### src/rtl/tans_hf_recoder.sv
// tans_hf_recoder: decodes an L=8 tANS stream (A/B/C, counts 4/2/2) read last-written-first
// and re-emits each symbol as a padded Huffman code; returns the recovered initial encoder state.
module tans_hf_recoder #(
    parameter int MAX_SYMS = 255
) (
    input  logic       PHI,
    input  logic       RST_N,
    input  logic       I_F,
    input  logic [3:0] init_state,
    input  logic [7:0] n_syms,
    input  logic       i_valid,
    input  logic [1:0] i_stream,
    input  logic       o_rdy,
    output logic [1:0] BTR,
    output logic       o_valid,
    output logic [1:0] o_stream,
    output logic [1:0] o_len,
    output logic       done,
    output logic [3:0] final_state
);
    typedef enum logic [1:0] {IDLE, DECODE, FIN} fsm_t;
    fsm_t       fsm, fsm_nx;
    logic [3:0] st, st_nx, st_step, base;
    logic [7:0] cnt, cnt_nx;
    logic       ov_nx, step;
    logic [1:0] os_nx, ol_nx, nb, bits, code;
    // Even states decode A (1 bit); odd states decode B/C (2 bits), split on st[1].
    always_comb begin
        nb      = st[0] ? 2'd2 : 2'd1;
        code    = st[0] ? (st[1] ? 2'b11 : 2'b10) : 2'b00;
        base    = st[0] ? (st[2] ? 4'd12 : 4'd8) : st;
        bits    = st[0] ? i_stream : {1'b0, i_stream[0]};
        st_step = base | {2'b00, bits};
        step    = (fsm == DECODE) && i_valid && o_rdy;
    end
    always_comb begin
        fsm_nx = fsm;
        st_nx  = st;
        cnt_nx = cnt;
        ov_nx  = 1'b0;
        os_nx  = o_stream;
        ol_nx  = o_len;
        if (I_F) begin
            st_nx  = {1'b1, init_state[2:0]};
            cnt_nx = n_syms;
            fsm_nx = (n_syms == 8'd0) ? FIN : DECODE;
        end else if (step) begin
            st_nx  = st_step;
            cnt_nx = cnt - 8'd1;
            ov_nx  = 1'b1;
            os_nx  = code;
            ol_nx  = nb;
            fsm_nx = (cnt == 8'd1) ? FIN : DECODE;
        end
    end
    always_ff @(posedge PHI or negedge RST_N) begin
        if (!RST_N) begin
            fsm      <= IDLE;
            st       <= 4'd8;
            cnt      <= 8'd0;
            o_valid  <= 1'b0;
            o_stream <= 2'b00;
            o_len    <= 2'd0;
        end else begin
            fsm      <= fsm_nx;
            st       <= st_nx;
            cnt      <= cnt_nx;
            o_valid  <= ov_nx;
            o_stream <= os_nx;
            o_len    <= ol_nx;
        end
    end
    assign BTR         = (fsm == DECODE) ? nb : 2'd0;
    assign done        = (fsm == FIN);
    assign final_state = (fsm == FIN) ? st : 4'd0;
endmodule

### config.mk
export PLATFORM = ihp-sg13g2
export DESIGN_NAME = tans_hf_recoder
export DESIGN_NICKNAME = d
export VERILOG_FILES = /design/src/rtl/tans_hf_recoder.sv
export SDC_FILE = /design/constraint.sdc
export NUM_CORES = 1
export LEC_CHECK = 0
export BUFFER_PORTS_ARGS = -buffer_cell sg13g2_buf_2
export CAP_MARGIN = 25
export CORE_AREA = 18 18 81 84
export DETAILED_ROUTE_END_ITERATION = 7
export DIE_AREA = 0 0 99 102
export PLACE_DENSITY_LB_ADDON = 0.08
export SYNTH_ARGS = -nofsm -noshare
export SYNTH_HDL_FRONTEND = slang
export SYNTH_SLANG_ARGS = --single-unit
export TNS_END_PERCENT = 100
### constraint.sdc
create_clock -name PHI -period 0.86 [get_ports PHI]
set_input_delay 0.086 -clock PHI [delete_from_list [all_inputs] [get_ports PHI]]
set_output_delay 0.086 -clock PHI [all_outputs]
set_load 0.02 [all_outputs]
==> results of run 1 <==
-- where the power goes --
group          switching [W]  internal, W
clock               0.000189     0.000122
combinational       0.000205     0.000220
sequential         0.0000467      0.00125
-- final timing paths --
kind / start / end / cells past startpoint / slack, ns
setup / recovery: fsm[1] / cnt[5] / 5 / -0.07
setup reg to reg: fsm[1] / cnt[5] / 5 / -0.07
hold reg to reg: o_stream[0] / o_stream[0] / 2 / 0.30
hold / removal: n_syms[1] / cnt[1] / 3 / 0.06
max in group asynchronous: RST_N / o_stream[1] / 2 / 0.57
min in group asynchronous: RST_N / cnt[6] / 1 / 0.08
-- routing by layer --
| layer | GRT usage [%] | vias to the layer above |
|---|---|---|
| Metal1 | - | 485 |
| Metal4 | 0 | 0 |
| Metal2 | 12.6 | 339 |
| Metal3 | 8.92 | 18 |
| Metal5 | 0 | - |
-- critical path, stage by stage, from the launching register on --
cell and delay [ns]:
dfrbpq_1 0.19, nand2b_2 0.13, buf_8 0.09, nor4_2 0.20, xnor2_1 0.14, o21ai_1 0.07
-- cell type report --
cell class                 instances  area (µm²)
fill                             215        1610
sequential                        18         884
multi-input combinational         77         865
timing repair buffer              57         573
clock buffer                       5        45.4
inverter                           3        16.3
clock inverter                     2        10.9
-- cells in the final DEF (no fill, tap or decap), drive strengths merged --
cell and count:
or2 1, dfrbpq 18, nor4 4, nor3 6, nand3b 1, o21ai 6
or4 1, and2 7, nand2 11, a21oi 1, nor2b 5, xnor2 5
mux2 7, a22oi 1, a21o 2, inv 5, nor2 5, buf 62
nand2b 5, nand3 7, nand4 2
-- cell families after synthesis --
group                     synth area share, %
and+or+nand+nor                          29.9
DFF                                      50.2
AOI/OAI and AO/OA                        5.68
muxes                                    7.23
buffers and inverters                    2.89
xor gates and xnor gates                 4.13
-- repair_timing --
item / in CTS / in global routing
gates resized for setup: 11 / 7
setup buffers: 6 / 2
pin swaps: 14 / 7
hold buffers: 0 / 0
setup endpoints to repair: 18 / 23
-- Yosys cell counts --
library cell	instances	share of area (%)
a21o_1	2	1.4
or2_1	1	0.52
nand2_2	1	0.62
a22oi_1	1	0.62
nor2_1	5	2.1
nand3_1	7	3.6
dfrbpq_1	18	50
o21ai_1	6	3.1
buf_2	3	1.5
inv_1	3	0.93
a21oi_1	1	0.52
nand2b_1	4	2.1
nor2b_1	5	2.6
nand2b_2	1	0.83
nand2_1	10	4.1
nor3_2	2	1.9
nand4_1	2	1.2
and2_1	7	3.6
nor4_1	3	1.9
nor4_2	1	1.2
mux2_1	7	7.2
xnor2_1	5	4.1
or4_1	1	0.83
nor3_1	4	2.1
buf_1	1	0.41
nand3b_1	1	0.72
-- sequential cells by signal (all words and copies together) (netlist names) --
register and count:
cnt 8, fsm 2, o_len 1, o_stream 2, o_valid 1, st 4
-- through the flow --
stage               util [%]  hold WS (ns)
floorplan                  -         0.182
global placement        53.8         0.256
detailed placement      53.8         0.257
CTS                     58.3        0.0472
global route            59.7        0.0345
finish                  59.7        0.0569
==> results.sh, run 1 <==
export IMPL_status="finished, violations left"
export IMPL_violations="setup timing"
export IMPL_layout_drive_gt1_share_pct=36.4
export IMPL_worstSetupEndpointType="flop"
export IMPL_antenna_left=0
export IMPL_layout_nets=181
export IMPL_clk_latency_ns=0.19
export IMPL_initial_core_util_pct=43.8
export IMPL_drt_iter0_drc=27
export IMPL_gp_congestion=0.487
export IMPL_dieArea_um2=10100
export IMPL_synthToLayoutAreaGrowth_pct=36.4
export IMPL_grt_max_degree=9
export IMPL_gr_total_overflow=0
export IMPL_yosys_register_bits=18
export IMPL_cp_start_kind="flop"
export IMPL_grt_pass1_vias=901
export IMPL_cap_violations=0
export IMPL_instances_no_fill=162
export IMPL_power_density_nw_per_um2=850
export IMPL_wl_metal2_um=1930
export IMPL_coreArea_um2=4010
export IMPL_remaining_drc_errors=0
export IMPL_post_place_cells=147
export IMPL_die_y_um=102
export IMPL_dpl_cell_area_um2=2160
export IMPL_crit_required_ns=0.95
export IMPL_syn_inst=102
export IMPL_via_per_inst=5.20
export IMPL_die_w_um=99
export IMPL_clock_sinks=18
export IMPL_hold_violations=0
export IMPL_cp_arrival_ns=1.01
export IMPL_setup_ws_ns=-0.0650
export IMPL_finalPower_w=0.00203
export IMPL_antenna_found_initial=0
export IMPL_ys_seq_area_share_pct=50.2
export IMPL_htree_levels=2
export IMPL_route_metal3_wl_um=1550
export IMPL_taps=0
export IMPL_cts_root_buffer="buf_2"
export IMPL_design_area_um2=2400
export IMPL_min_period_ns=0.925
export IMPL_cts_tree="built"
export IMPL_synth_warning_count=1
export IMPL_fin_crit_sh_pct=108
export IMPL_diodes=0
export IMPL_route_metal4_wl_um=97
export IMPL_top_layer="Metal4"
export IMPL_min_path_type="primary input to flop"
export IMPL_p_leak_nw=117
export IMPL_tightest_slew_ns=0.199
export IMPL_rows=17
export IMPL_setup_tns_final_ns=-0.467
export IMPL_wl_per_cell_um=22.1
export IMPL_grt_total_usage_pct=5.31
export IMPL_dr_pass1_iters=4
export IMPL_drv_fanout=0
export IMPL_syn_mean_instance_area_um2=17.2
export IMPL_numCtsBuffers=5
export IMPL_cp_max_fo=3
export IMPL_grt_pass1_wl_um=5660
export IMPL_relSlewSlack_pct=92.0
export IMPL_totalWireLength_um=3580
export IMPL_fmax_mhz=1080
export IMPL_vias=842
export IMPL_syn_area_um2=1760
export IMPL_io_pins=31
export IMPL_final_max_slew_violation_count=0
export IMPL_ir_worst_vdd_mv=6.23
export IMPL_portBuffers=29
export IMPL_clk_pin_slew_ns=0.06
export IMPL_setup_viol=16
export IMPL_worstSetupPathType="flop to flop"
export IMPL_synth_distinct_cells=26
export IMPL_clockBufferDepth=2
export IMPL_postSynthNetCount=121
export IMPL_rsz0062_at_grt="true"
export IMPL_hpwl_um=2790
export IMPL_dp_slack_ns=-0.0441
export IMPL_fin_skew_ns=0.00801
No activity file was read; power rests on OpenSTA's default activity.
==> inputs of run 2 (changes only) <==
- CELL_PAD_IN_SITES_DETAIL_PLACEMENT: not set -> 1
- CELL_PAD_IN_SITES_GLOBAL_PLACEMENT: not set -> 2
- CORE_AREA: 18 18 81 84 -> not set
- CORE_ASPECT_RATIO: not set -> 1.4
- CORE_UTILIZATION: not set -> 30
- DIE_AREA: 0 0 99 102 -> not set
- TNS_END_PERCENT: 100 -> 5
==> results.sh, run 2 (same netlist as run 1, synthesis figures left out) <==
export IMPL_status="finished, violations left"
export IMPL_violations="setup timing"
export IMPL_dp_slack_ns=-0.0636
export IMPL_die_w_um=99.7
export IMPL_final_core_util_pct=43.3
export IMPL_cts_tree="built"
export IMPL_final_max_slew_violation_count=0
export IMPL_coreArea_um2=5590
export IMPL_worstSetupPathType="flop to flop"
export IMPL_totalWireLength_um=3880
export IMPL_layout_nets=182
export IMPL_min_period_ns=0.984
export IMPL_synthToLayoutAreaGrowth_pct=37.9
export IMPL_power_density_nw_per_um2=897
export IMPL_worstHoldPathCells=3
export IMPL_io_pins=31
export IMPL_largest_register="cnt"
export IMPL_initial_core_util_pct=31.4
export IMPL_finalPower_w=0.00217
export IMPL_worstHoldEndpoint="cnt[2]"
export IMPL_gr_total_overflow=0
export IMPL_ir_worst_vdd_mv=3.77
export IMPL_rows=23
export IMPL_fin_crit_sh_pct=114
export IMPL_grt_total_usage_pct=4.58
export IMPL_antenna_found_initial=0
export IMPL_layout_commonest_cell="buf_2"
export IMPL_cp_arrival_ns=1.06
export IMPL_clk_pin_slew_ns=0.04
export IMPL_cp_start_kind="flop"
export IMPL_worstSetupEndpointType="flop"
export IMPL_drt_iter0_drc=31
export IMPL_postCtsHoldBufs=0
export IMPL_p_leak_nw=197
export IMPL_rsz0062_at_grt="true"
export IMPL_crit_required_ns=0.93
export IMPL_taps=0
export IMPL_grt_max_degree=9
export IMPL_layout_drive_gt1_share_pct=36.8
export IMPL_drv_fanout=0
export IMPL_numCtsBuffers=5
export IMPL_r2r_start="fsm[1]"
export IMPL_largest_reg_flops=8
export IMPL_hpwl_um=3170
export IMPL_r2r_slack_ns=-0.12
export IMPL_fmax_mhz=1020
export IMPL_clock_sinks=18
export IMPL_cp_max_fo=3
export IMPL_fin_skew_ns=0.00483
export IMPL_setup_viol=18
export IMPL_remaining_drc_errors=0
export IMPL_cap_violations=0
export IMPL_relSlewSlack_pct=91.2
export IMPL_gp_congestion=0.491
export IMPL_die_y_um=126
export IMPL_worst_r2r_path_depth=7
export IMPL_antenna_left=0
export IMPL_vias=873
export IMPL_wl_per_cell_um=23.8
export IMPL_min_path_type="primary input to flop"
export IMPL_portBuffers=29
export IMPL_reg_top3="cnt x8, st x4"
export IMPL_clockBufferDepth=2
export IMPL_htree_levels=2
export IMPL_reg2reg_to="st[0]"
export IMPL_startpoint="fsm[1]"
export IMPL_tightest_slew_ns=0.220
export IMPL_setup_ws_ns=-0.124
export IMPL_clk_latency_ns=0.19
export IMPL_grt_pass1_wl_um=6090
export IMPL_fillers=405
export IMPL_layout_common_cells="buf_2 (34), buf_1 (18), dfrbpq_1 (16)"
export IMPL_diodes=0
export IMPL_dr_pass1_iters=4
export IMPL_dieArea_um2=12500
export IMPL_cts_root_buffer="buf_4"
export IMPL_hold_violations=0
export IMPL_min_from="n_syms[2]"
export IMPL_grt_pass1_vias=984
export IMPL_via_per_inst=5.36
run 2: cell types whose count changed in the layout (fill, tap and decap cells not counted), moves of 2 or more:
| cell | delta |
|---|---|
| nor3_1 | -2 |
| buf_2 | -5 |
| buf_4 | +7 |
| nor3_2 | +2 |
| buf_8 | -2 |
run 2: power breakdown:
group | switching, W | total [W] | internal, W
clock network | 0.000200 | 0.000420 | 0.000220
registers | 0.0000491 | 0.00131 | 0.00126
logic | 0.000213 | 0.000446 | 0.000233
total | 0.000462 | 0.00217 | 0.00171
run 2: repair_timing:
item                                    CTS  global route
setup buffers                             2             2
endpoints found under the hold margin     0             0
endpoints found under the setup margin   20            23
gates resized for setup                   9             8
pin swaps                                 6             5
run 2: how the worst max path moves through the flow:
| stage | cells past startpoint | slack, ns | to |
|---|---|---|---|
| after global routing | 5 | -0.18 | cnt[5] |
| after detailed placement | 5 | -0.06 | cnt[3] |
| after CTS | 4 | -0.11 | cnt[5] |
| after global placement | 5 | -0.04 | cnt[3] |
| final | 7 | -0.12 | st[0] |
| after floorplan | 4 | 0.02 | cnt[5] |
run 2: through the flow:
step	hold slack (ns)	std cells	TNS (ns)	instance area, µm²
after floorplan	0.182	102	0	1760
after global placement	0.254	152	-0.254	2200
after detailed placement	0.260	152	-0.401	2200
after CTS	0.0549	161	-0.997	2350
after global routing	0.0544	163	-2.34	2420
final	0.0601	163	-1.04	2420
run 2: layer usage:
metal / up-vias / global-route usage (%) / routed length (µm)
Metal1: 490 / - / -
Metal2: 381 / 11.7 / 2280
Metal3: 2 / 7.04 / 1600
Metal4: 0 / 0 / 3
Metal5: - / 0 / 0
run 2: layout make-up:
class / instances / area [µm²] / area share (%)
sequential: 18 / 885 / 36.6
multi-input combinational: 77 / 875 / 36.1
timing repair buffer: 58 / 562 / 23.2
clock buffer: 5 / 72.6 / 3.00
inverter: 3 / 16.3 / 0.674
clock inverter: 2 / 10.9 / 0.449
run 2: worst max-delay path, stage by stage, from the launching register on:
cell and delay, ns:
dfrbpq_2 0.19, nand2b_2 0.11, buf_4 0.09, buf_8 0.07, buf_2 0.08, nor2_2 0.06, mux2_1 0.17, mux2_1 0.11
